File: src/rtl/shift_reg_pkg.sv
// Shared constants and index helpers for the shift-register bank.
// Pure definitions: no logic, no latency, no flow control.
package shift_reg_pkg;

  localparam logic DIR_UP   = 1'b0;  // stage j -> j+1, input at stage 0
  localparam logic DIR_DOWN = 1'b1;  // stage j+1 -> j, input at stage DEPTH-1

  localparam int DEF_WIDTH = 4;
  localparam int DEF_DEPTH = 4;

  // Bit position of (lane, stage) in the lane-major output vector.
  function automatic int lane_idx(input int lane, input int stage, input int depth);
    return depth * lane + stage;
  endfunction

endpackage

File: src/rtl/shift_lane.sv
// One bit lane of DEPTH stages with parallel load, bidirectional shift and rotate.
// State updates on the clock edge; no flow control, load has priority over shift.
module shift_lane
  import shift_reg_pkg::*;
#(
  parameter int DEPTH = DEF_DEPTH
) (
  input  logic             clk,
  input  logic             rst,
  input  logic             ser_in,
  input  logic             load,
  input  logic [DEPTH-1:0] load_vec,
  input  logic             shift_en,
  input  logic             dir,
  input  logic             rotate,
  output logic [DEPTH-1:0] q
);

  logic up_in;
  logic down_in;

  // In rotate mode the input stage takes whichever end stage would be discarded.
  assign up_in   = rotate ? q[DEPTH-1] : ser_in;
  assign down_in = rotate ? q[0]       : ser_in;

  always_ff @(posedge clk or posedge rst) begin
    if (rst) begin
      q <= '0;
    end else if (load) begin
      q <= load_vec;
    end else if (shift_en) begin
      if (dir == DIR_UP) begin
        q <= {q[DEPTH-2:0], up_in};
      end else begin
        q <= {down_in, q[DEPTH-1:1]};
      end
    end
  end

endmodule

File: src/rtl/shift_reg_bank.sv
// WIDTH-lane shift-register bank with fill tracking and transposed/raw output views.
// Outputs register the pre-edge stage array (1 cycle latency); no backpressure.
module shift_reg_bank
  import shift_reg_pkg::*;
#(
  parameter  int WIDTH = DEF_WIDTH,
  parameter  int DEPTH = DEF_DEPTH,
  localparam int CNT_W = $clog2(DEPTH + 1)
) (
  input  logic                   clk,
  input  logic                   rst,
  input  logic                   shift_en,
  input  logic                   dir,
  input  logic                   rotate,
  input  logic                   load,
  input  logic [WIDTH*DEPTH-1:0] load_data,
  input  logic [WIDTH-1:0]       data_i,
  input  logic                   out_en,
  output logic [WIDTH*DEPTH-1:0] data_o,
  output logic [WIDTH*DEPTH-1:0] ind,
  output logic [CNT_W-1:0]       fill,
  output logic                   full
);

  localparam logic [CNT_W-1:0] FILL_MAX = CNT_W'(DEPTH);

  logic [DEPTH-1:0]       lane_q   [WIDTH];
  logic [DEPTH-1:0]       lane_ld  [WIDTH];
  logic [WIDTH*DEPTH-1:0] lane_view;
  logic [WIDTH*DEPTH-1:0] stage_view;

  for (genvar i = 0; i < WIDTH; i++) begin : g_lane
    for (genvar j = 0; j < DEPTH; j++) begin : g_stage
      assign lane_ld[i][j]                    = load_data[WIDTH*j+i];
      assign stage_view[WIDTH*j+i]            = lane_q[i][j];
      assign lane_view[lane_idx(i, j, DEPTH)] = lane_q[i][j];
    end

    shift_lane #(
      .DEPTH(DEPTH)
    ) u_lane (
      .clk      (clk),
      .rst      (rst),
      .ser_in   (data_i[i]),
      .load     (load),
      .load_vec (lane_ld[i]),
      .shift_en (shift_en),
      .dir      (dir),
      .rotate   (rotate),
      .q        (lane_q[i])
    );
  end

  // Rotation only recirculates existing stages, so it never changes the fill level.
  always_ff @(posedge clk or posedge rst) begin
    if (rst) begin
      fill <= '0;
    end else if (load) begin
      fill <= FILL_MAX;
    end else if (shift_en && !rotate && (fill != FILL_MAX)) begin
      fill <= fill + CNT_W'(1);
    end
  end

  assign full = (fill == FILL_MAX);

  always_ff @(posedge clk or posedge rst) begin
    if (rst) begin
      data_o <= '0;
      ind    <= '0;
    end else begin
      data_o <= out_en ? lane_view : '0;
      ind    <= stage_view;
    end
  end

endmodule

File: config.mk
export PLATFORM = asap7
export DESIGN_NAME = shift_reg_bank
export DESIGN_NICKNAME = d
export VERILOG_FILES = /design/src/rtl/shift_reg_pkg.sv /design/src/rtl/shift_lane.sv /design/src/rtl/shift_reg_bank.sv
export SDC_FILE = /design/constraint.sdc
export NUM_CORES = 1
export LEC_CHECK = 0
export ABC_AREA = 1
export BUFFER_PORTS_ARGS = -buffer_cell BUFx4_ASAP7_75t_R
export CAP_MARGIN = 25
export CELL_PAD_IN_SITES_DETAIL_PLACEMENT = 2
export CELL_PAD_IN_SITES_GLOBAL_PLACEMENT = 2
export CORE_MARGIN = 1
export CORE_UTILIZATION = 39
export CORNER = BC
export DETAILED_ROUTE_END_ITERATION = 7
export PLACE_DENSITY = 0.87
export RECOVER_POWER = 50
export SYNTH_ARGS = -nofsm -noshare
export SYNTH_HDL_FRONTEND = slang
export SYNTH_HIERARCHICAL = 1
export SYNTH_MINIMUM_KEEP_SIZE = 0
export SYNTH_SLANG_ARGS = --single-unit
File: constraint.sdc
# times in ps, capacitances in fF
create_clock -name clk -period 194 [get_ports clk]
set_input_delay 38.8 -clock clk [delete_from_list [all_inputs] [get_ports clk]]
set_output_delay 38.8 -clock clk [all_outputs]
set_load 1 [all_outputs]
==> results of run 1 <==
==> what timing repair did <==
action | 4_1_cts | 5_1_grt
hold endpoints to repair | 0 | 0
setup buffers | 0 | 3
setup endpoints to repair | 0 | 1
==> logic make-up (layout without fill, tap and decap cells) <==
kind of cell	count (synthesis)	in the layout
buf+inv	84	149
simple gates	82	82
compound gates	53	53
flops	51	51
other cells	5	51
==> report_power, final <==
part           total (uW)  internal (uW)  switching (uW)
clock network         156           41.9             115
logic                 217           95.5             121
registers             358            337            20.4
total                 731            475             256
==> worst min path at each step <==
stage                     startpoint                    end  slack (ps)  cells after the start
2_1_floorplan                    rst  g_lane[0].u_lane/q[0]          34                      1
3_3_place_gp   g_lane[3].u_lane/q[1]                 ind[7]          41                      1
3_5_place_dp   g_lane[2].u_lane/q[1]                 ind[6]          42                      1
6_report                         rst  g_lane[1].u_lane/q[3]           3                      2
4_1_cts                          rst  g_lane[2].u_lane/q[1]           4                      2
5_1_grt                          rst  g_lane[1].u_lane/q[3]           3                      2
==> worst max-delay path, cell delays in order (launching register included) <==
cell and delay [ps]:
DFFASRHQNx1 54, NAND2x1 19, NOR2x1 9, BUFx4 19
==> per-layer routing <==
layer	wire length (um)	GRT usage	vias to the layer above	share of wire
M1	-	-	970	-
M4	45	0.0209	39	0.058
M7	0	0	-	0
M6	0	0	0	0
M5	35	0.0244	0	0.045
M3	407	0.150	93	0.53
M2	285	0.142	1410	0.37
==> area by class of cell <==
type / count / area share
timing repair buffer: 68 / 0.140
tie: 51 / 0.0452
inverter: 75 / 0.0727
sequential: 51 / 0.392
multi-input combinational: 135 / 0.299
clock buffer: 6 / 0.00887
tap: 72 / 0.0426
==> stage by stage <==
| step | utilization | hold slack (ps) | power (uW) | setup WS, ps | area, um2 |
|---|---|---|---|---|---|
| after floorplan | - | 34.1 | 511 | 65.7 | 41.2 |
| final | 0.508 | 3.49 | 731 | 13.3 | 49.3 |
| after CTS | 0.506 | 3.97 | 739 | 1.48 | 49.1 |
| after global placement | 0.502 | 41.1 | 584 | 50.2 | 48.7 |
| after global routing | 0.508 | 3.19 | 759 | 7.11 | 49.3 |
| after detailed placement | 0.502 | 41.7 | 589 | 47.6 | 48.7 |
==> placed cells by master (no fill, tap or decap), drive strengths merged <==
cell type and n:
OA21 1, OAI21 33, NAND3 2, AOI22 8, BUF 74, AND2 24
INV 75, TIEHI 51, DFFASRHQN 51, OAI22 1, AO21 2, AOI21 8
NAND2 11, NOR2 45
==> sequential cells by signal (all words and copies together) (netlist names) <==
name,cells
g_lane.u_lane/q,16
ind,16
data_o,16
fill,3
==> results.py, run 1 <==
metrics = {
    "synthesis": {
        "synth.distinct_cells": 21,
        "ys_seq_elements": 51,
        "yosysTopAreaCellShare": 0.493,
        "syn_inst": 275,
        "synth_area_leaders": "DFFASRHQNx1 49%, OAI21x1 9.8%, NOR2x1 8.0%",
        "yosysMostFrequentCell": "INVx1",
        "synth_top_cell_by_area": "DFFASRHQNx1",
        "synth_ff_type": "DFFASRHQNx1",
        "synthSimpleGateAreaFrac": 0.213,
        "synth-async-reset-ratio": 1.00,
        "synth_area_um2": 39.2,
        "avgSynthCellArea_um2": 0.143,
        "synth-compound-area-share": 0.162,
        "synth_warnings": 36,
        "synth_seq_area_share": 0.493,
        "synth_common_cells": "59 x INVx1, 51 x DFFASRHQNx1, 36 x NOR2x1",
        "synth_comb_area_leader": "simple AND/OR/NAND/NOR gates",
        "synth_adder_area_share": 0,
        "yosys.area_share.xor_xnor": 0,
    },
    "clock_network": {
        "cts_tree": "built",
        "postCtsResizedCells": 0,
        "clock_path_buffers": 2,
        "cts_buffers": 5,
        "ctsHtreeMaxLevel": 2,
        "cts_hold_buf": 0,
        "clkLatencyLatePin_ps": 41,
        "clock-root-buffer": "BUFx2",
        "clock-sinks": 51,
        "cts.clk_slew.worst_paths_ps": 31,
    },
    "floorplan": {
        "num_rows": 36,
        "core_um2": 97.1,
        "die_y_um": 12.0,
        "die_area_um2": 145,
        "fp.dieW_um": 12.0,
        "initial_utilization": 0.404,
        "io_pins": 63,
    },
    "worst_setup_path": {
        "cp-start-kind": "register",
        "r2r_setup_slack_ps": 70,
        "arrival_ps": 142,
        "timing.rr.start": "fill[0]",
        "path_max_fanout": 3,
        "endpoint": "full",
        "rr_worst_depth": 4,
        "r2r_end": "fill[1]",
        "crit_start": "fill[1]",
        "worstSetupPathType": "register to primary output",
        "critPathCaptureType": "primary output",
        "crit_required_ps": 155,
    },
    "drt": {
        "drt_iter0_drc": 50,
        "antenna_left": 0,
        "drc_errors": 0,
        "routedWlPerCell_um": 1.69,
        "num_vias": 2512,
        "dr.pass1.iters": 2,
        "via_per_inst": 5.48,
        "routed_wirelength_um": 773,
    },
    "timing": {
        "finalHoldViolCount": 0,
        "slew_headroom": 0.762,
        "rsz0062_at_grt": "no",
        "finClkSkew_ps": 3.82,
        "worst_pin_slew_ps": 76.1,
        "finalSetupViolCount": 0,
        "fmax_ghz": 5.53,
        "fin_crit_sh": 0.931,
        "slew_viol_final": 0,
        "fin_crit_ps": 181,
        "fin_setup_tns_ps": 0,
    },
    "job": {
        "maxCapViolCount": 0,
    },
    "layout": {
        "drive_gt1_frac": 0.324,
        "final_cells": 458,
        "antenna_cells": 0,
        "multi_input_area_um2": 14.7,
        "seqCellArea_um2": 19.3,
        "num-fill-cells": 664,
        "area_growth_pct": 25.7,
        "fin_nets": 414,
    },
    "grt": {
        "grt_overflow_total": 0,
        "grt_max_degree": 28,
        "grt_pass1_wl_mm": 1.29,
        "track_usage": 0.0694,
        "grt_pass1_vias": 2701,
    },
    "placement": {
        "dp_cells": 449,
        "gp_congestion": 0.525,
        "dp_hpwl_um": 622,
        "port_buffers": 62,
    },
    "pwr": {
        "power.static_leakage_uw": 0.0231,
        "ir_drop_uv": 4220,
        "powerDensity_nw_per_um2": 14800,
    },
    "hold_path": {
        "hold_class": "input pin to asynchronous set/reset pin",
    },
    "run_status": {
        "status": "complete, no violations",
    },
}
Power figures use the tool's default switching activity.
==> inputs of run 2 (changes only) <==
--- a/config.mk
+++ b/config.mk
@@ -6,15 +6,15 @@
 export NUM_CORES = 1
 export LEC_CHECK = 0
 export ABC_AREA = 1
-export BUFFER_PORTS_ARGS = -buffer_cell BUFx4_ASAP7_75t_R
 export CAP_MARGIN = 25
 export CELL_PAD_IN_SITES_DETAIL_PLACEMENT = 2
 export CELL_PAD_IN_SITES_GLOBAL_PLACEMENT = 2
 export CORE_MARGIN = 1
-export CORE_UTILIZATION = 39
+export CORE_UTILIZATION = 44
 export CORNER = BC
 export DETAILED_ROUTE_END_ITERATION = 7
-export PLACE_DENSITY = 0.87
+export DONT_BUFFER_PORTS = 1
+export PLACE_DENSITY = 0.86
 export RECOVER_POWER = 50
 export SYNTH_ARGS = -nofsm -noshare
 export SYNTH_HDL_FRONTEND = slang
==> run 2 against run 1 <==
  * First-iteration DRC count down 2.0%
  * Highest routed layer unchanged
  * Register-to-register slack lost 3 ps
  * Clock power increased by 36%
  * Via count decreased by 5.7%
  * Die area shrank 9.5%
  * Critical path type unchanged
  * Utilization is 0.45 points higher
  * Worst hold slack got worse by 1.1 ps
  * Sequential power about the same
  * Setup slack got worse by 2.4 ps
==> results.py, run 2 (same netlist as run 1, synthesis figures left out) <==
metrics = {
    "run_status": {
        "status": "complete, no violations",
    },
    "drt": {
        "dr_wl_m4_um": 50,
        "drc_errors": 0,
        "routedWlPerCell_um": 1.81,
        "wl_m3_um": 380,
        "drt_iter0_drc": 49,
        "top_layer": "M5",
        "via_per_inst": 5.79,
        "dr.pass1.iters": 3,
        "routed_wirelength_um": 741,
        "wl_m2_um": 269,
        "antenna_left": 0,
        "num_vias": 2368,
    },
    "worst_setup_path": {
        "cp-start-kind": "register",
        "critPathCaptureType": "primary output",
        "crit_required_ps": 155,
        "rr_worst_depth": 3,
        "r2r_end": "fill[1]",
        "arrival_ps": 144,
        "timing.rr.start": "fill[0]",
        "worstSetupPathType": "register to primary output",
        "path_max_fanout": 4,
        "r2r_setup_slack_ps": 67,
    },
    "pwr": {
        "ir_drop_uv": 3380,
        "powerDensity_nw_per_um2": 16300,
        "p_total_uw": 722,
        "power.static_leakage_uw": 0.0186,
    },
    "timing": {
        "finalHoldViolCount": 0,
        "slew_viol_final": 0,
        "finalSetupViolCount": 0,
        "worst_pin_slew_ps": 81.3,
        "fin_crit_sh": 0.944,
        "slew_headroom": 0.746,
        "finClkSkew_ps": 3.31,
        "fmax_ghz": 5.46,
        "fin_setup_tns_ps": 0,
        "fin_crit_ps": 183,
        "rsz0062_at_grt": "no",
    },
    "layout": {
        "area_growth_pct": 12.6,
        "layout_commonest_cell": "INVx1",
        "reg_top3": "data_o: 16 flops, g_lane.u_lane/q: 16 flops, ind: 16 flops",
        "drive_gt1_frac": 0.235,
        "fin_nets": 367,
        "final_cell_mix": "67 x INVx1, 51 x DFFASRHQNx1, 51 x TIEHIx1",
        "final_area_um2": 44.2,
        "antenna_cells": 0,
    },
    "floorplan": {
        "initial_utilization": 0.455,
        "die_area_um2": 131,
        "core_um2": 86.3,
        "num_rows": 34,
        "die_y_um": 11.4,
        "io_pins": 63,
        "fp.dieW_um": 11.4,
    },
    "hold_path": {
        "hold_class": "input pin to register",
        "hold_path_depth": 2,
        "min_from": "dir",
        "whs_endpoint": "g_lane[0].u_lane/q[3]",
    },
    "clock_network": {
        "cts.clk_slew.worst_paths_ps": 33,
        "clkLatencyLatePin_ps": 41,
        "clock-sinks": 51,
        "cts_buffers": 5,
        "post_cts.repair.setup_buffers": 0,
        "clock_path_buffers": 2,
        "ctsHtreeMaxLevel": 2,
        "cts_hold_buf": 18,
        "cts_tree": "built",
        "postCtsResizedCells": 0,
        "clock-root-buffer": "BUFx2",
    },
    "grt": {
        "grt_max_degree": 28,
        "grt_pass1_vias": 2454,
        "grt_overflow_total": 0,
        "track_usage": 0.0720,
        "grt_pass1_wl_mm": 1.21,
    },
    "placement": {
        "gp_congestion": 0.532,
        "placed_cell_area_um2": 42.1,
        "port_buffers": 0,
        "dp_hpwl_um": 559,
    },
    "job": {
        "maxCapViolCount": 0,
    },
}
[run 2: metrics by stage]
| stage | setup slack [ps] | util | cells | hold slack (ps) |
|---|---|---|---|---|
| floorplan | 65.7 | - | 321 | 34.1 |
| global route | 5.82 | 0.512 | 409 | 0.418 |
| finish | 10.9 | 0.512 | 409 | 2.43 |
| detailed placement | 60.4 | 0.489 | 381 | 36.9 |
| global placement | 62.8 | 0.489 | 381 | 37.0 |
| CTS | 10.0 | 0.513 | 407 | 0.368 |
[run 2: where the power goes]
| part | internal (uW) | total, uW | switching, uW |
|---|---|---|---|
| combinational | 52.9 | 152 | 99.6 |
| clock | 88.3 | 212 | 123 |
| sequential | 338 | 358 | 20.4 |
| total | 479 | 722 | 243 |
[run 2: how the worst max path moves through the flow]
stage / from / to / slack (ps) / depth (start not counted)
2_1_floorplan: fill[0] / full / 66 / 2
3_3_place_gp: fill[0] / full / 63 / 2
3_5_place_dp: fill[0] / full / 60 / 2
4_1_cts: fill[0] / full / 10 / 2
5_1_grt: fill[0] / full / 6 / 2
6_report: fill[0] / full / 11 / 2
[run 2: final cells by class]
class,instances,area (um2)
Fill cell,596,42.1
Sequential cell,51,19.3
Multi-Input combinational cell,135,14.7
Inverter,75,3.59
Tie cell,51,2.23
Tap cell,68,1.98
Timing Repair Buffer,21,1.53
Clock buffer,8,0.787
[run 2: routing by layer]
layer,vias up,track usage
M4,42,0.0246
M3,122,0.155
M7,-,0
M5,0,0.0292
M1,878,-
M2,1326,0.143
M6,0,0
[run 2: critical path, cell delays in order, from the launching register on]
cell and delay, ps:
DFFASRHQNx1 65, NAND2x1 25, NOR2x1 12
==> inputs of run 3 (changes only) <==
--- a/config.mk
+++ b/config.mk
@@ -14,6 +14,7 @@
 export CORNER = BC
 export DETAILED_ROUTE_END_ITERATION = 7
 export DONT_BUFFER_PORTS = 1
+export GPL_TIMING_DRIVEN = 0
 export PLACE_DENSITY = 0.86
 export RECOVER_POWER = 50
 export SYNTH_ARGS = -nofsm -noshare
==> run 3 against run 2 <==
  * Utilization rose by 0.88 points
  * Routed wire length increased by 2.4%
  * Cell count grew 0.73%
  * First-iteration DRC count down 29%
  * Cell area increased by 1.7%
  * Global-route usage grew 0.16 points
  * Maximum frequency grew 0.41%
  * Critical path depth is the same
  * Combinational power is 9% higher
  * Power rose by 0.91%
  * Setup slack better by 0.74 ps
  * Die area stayed put
  * Critical path type unchanged
  * Highest routed layer unchanged
==> results.py, run 3 (same netlist as run 1, synthesis figures left out) <==
metrics = {
    "timing": {
        "finalHoldViolCount": 0,
        "fin_crit_ps": 182,
        "slew_headroom": 0.686,
        "slew_viol_final": 0,
        "fin_crit_sh": 0.940,
        "rsz0062_at_grt": "no",
        "fmax_ghz": 5.48,
        "finClkSkew_ps": 2.97,
        "worst_slack_ps": 11.7,
        "finalSetupViolCount": 0,
        "worst_pin_slew_ps": 100,
        "fin_setup_tns_ps": 0,
    },
    "worst_setup_path": {
        "cp-start-kind": "register",
        "critPathTopFamily": "flip-flops",
        "path_cells": "NAND2x1, NOR2x1",
        "arrival_ps": 144,
        "path_max_fanout": 4,
        "crit_required_ps": 155,
        "critPathCaptureType": "primary output",
        "path_buf_inv": 0,
        "cpMaxStageDelayCell": "DFFASRHQNx1",
        "worstSetupPathType": "register to primary output",
        "rr_worst_depth": 3,
        "path_depth": 2,
        "critical-path-max-stage-delay_ps": 65,
    },
    "layout": {
        "layout_commonest_cell": "INVx1",
        "area_growth_pct": 14.6,
        "drive_gt1_frac": 0.241,
        "reg_top3": "data_o: 16 flops, g_lane.u_lane/q: 16 flops, ind: 16 flops",
        "fin_nets": 370,
        "num-fill-cells": 607,
        "final_cell_mix": "67 x INVx1, 51 x DFFASRHQNx1, 51 x TIEHIx1",
        "antenna_cells": 0,
    },
    "clock_network": {
        "cts.clk_slew.worst_paths_ps": 30,
        "cts_buffers": 5,
        "postCtsResizedCells": 0,
        "clock-root-buffer": "BUFx2",
        "ctsHtreeMaxLevel": 2,
        "post_cts.repair.setup_buffers": 0,
        "cts_tree": "built",
        "cts_hold_buf": 13,
        "clock-sinks": 51,
        "clock_path_buffers": 2,
        "clkLatencyLatePin_ps": 41,
    },
    "grt": {
        "grt_pass1_vias": 2443,
        "grt_overflow_total": 0,
        "grt_pass1_wl_mm": 1.24,
        "track_usage": 0.0736,
        "grt_max_degree": 36,
    },
    "placement": {
        "port_buffers": 0,
        "dpl_worst_slack_ps": 60.4,
        "gp_congestion": 0.529,
        "dp_hpwl_um": 575,
    },
    "pwr": {
        "power.static_leakage_uw": 0.0193,
        "powerDensity_nw_per_um2": 16200,
        "p_total_uw": 728,
        "ir_drop_uv": 4820,
    },
    "drt": {
        "wl_m3_um": 394,
        "routedWlPerCell_um": 1.84,
        "dr.pass1.iters": 3,
        "routed_wirelength_um": 759,
        "num_vias": 2357,
        "drc_errors": 0,
        "dr_wl_m4_um": 39,
        "antenna_left": 0,
        "wl_m2_um": 281,
        "via_per_inst": 5.72,
        "drt_iter0_drc": 35,
    },
    "floorplan": {
        "die_area_um2": 131,
        "num_rows": 34,
        "core_um2": 86.3,
        "fp.dieW_um": 11.4,
        "io_pins": 63,
        "initial_utilization": 0.455,
        "die_y_um": 11.4,
    },
    "job": {
        "maxCapViolCount": 0,
    },
    "hold_path": {
        "hold_class": "input pin to asynchronous set/reset pin",
    },
    "run_status": {
        "status": "complete, no violations",
    },
}
[run 3: power by group]
part | switching [uW] | total (uW) | internal [uW] | leakage (uW)
clock | 121 | 204 | 83.3 | 0.000533
sequential | 20.6 | 358 | 338 | 0.00576
combinational | 109 | 166 | 57.9 | 0.0131
[run 3: cell type report]
class                      instances  area (um2)  area share
clock buffer                       8       0.744      0.0165
inverter                          75        3.59      0.0798
buffer                             9        1.24      0.0276
tie                               51        2.23      0.0496
sequential                        51        19.3       0.430
tap                               68        1.98      0.0441
timing repair buffer              15        1.09      0.0243
multi-input combinational        135        14.7       0.328
[run 3: path summary, 6_finish.rpt]
| path | from | end | slack, ps |
|---|---|---|---|
| min in group clk | load_data[2] | g_lane[2].u_lane/q[0] | 4 |
| min | rst | fill[0] | 3 |
| max | fill[0] | full | 12 |
| min reg2reg | g_lane[0].u_lane/q[1] | ind[4] | 44 |
| max in group asynchronous | rst | ind[14] | 118 |
| max reg2reg | fill[0] | fill[1] | 69 |
[run 3: worst reg2reg max path, delay by kind of cell (launching register included)]
family | cells | stage delay, ps
and+or+nand+nor | 2 | 29
DFF | 1 | 64
AOI/OAI and AO/OA | 1 | 20
[run 3: layer usage]
layer	vias up	GRT usage	share of wire
M1	884	-	-
M7	-	0	0
M4	42	0.0204	0.051
M5	0	0.0320	0.057
M2	1335	0.152	0.37
M3	96	0.155	0.52
M6	0	0	0
[run 3: stage by stage]
step | area, um2 | utilization | hold slack [ps] | std cells
after CTS | 44.9 | 0.521 | 0.0724 | 410
after global routing | 45.0 | 0.521 | 1.20 | 412
final | 45.0 | 0.521 | 2.70 | 412
after floorplan | 41.2 | - | 34.1 | 321
after global placement | 43.2 | 0.501 | 37.0 | 389
after detailed placement | 43.2 | 0.501 | 36.9 | 389
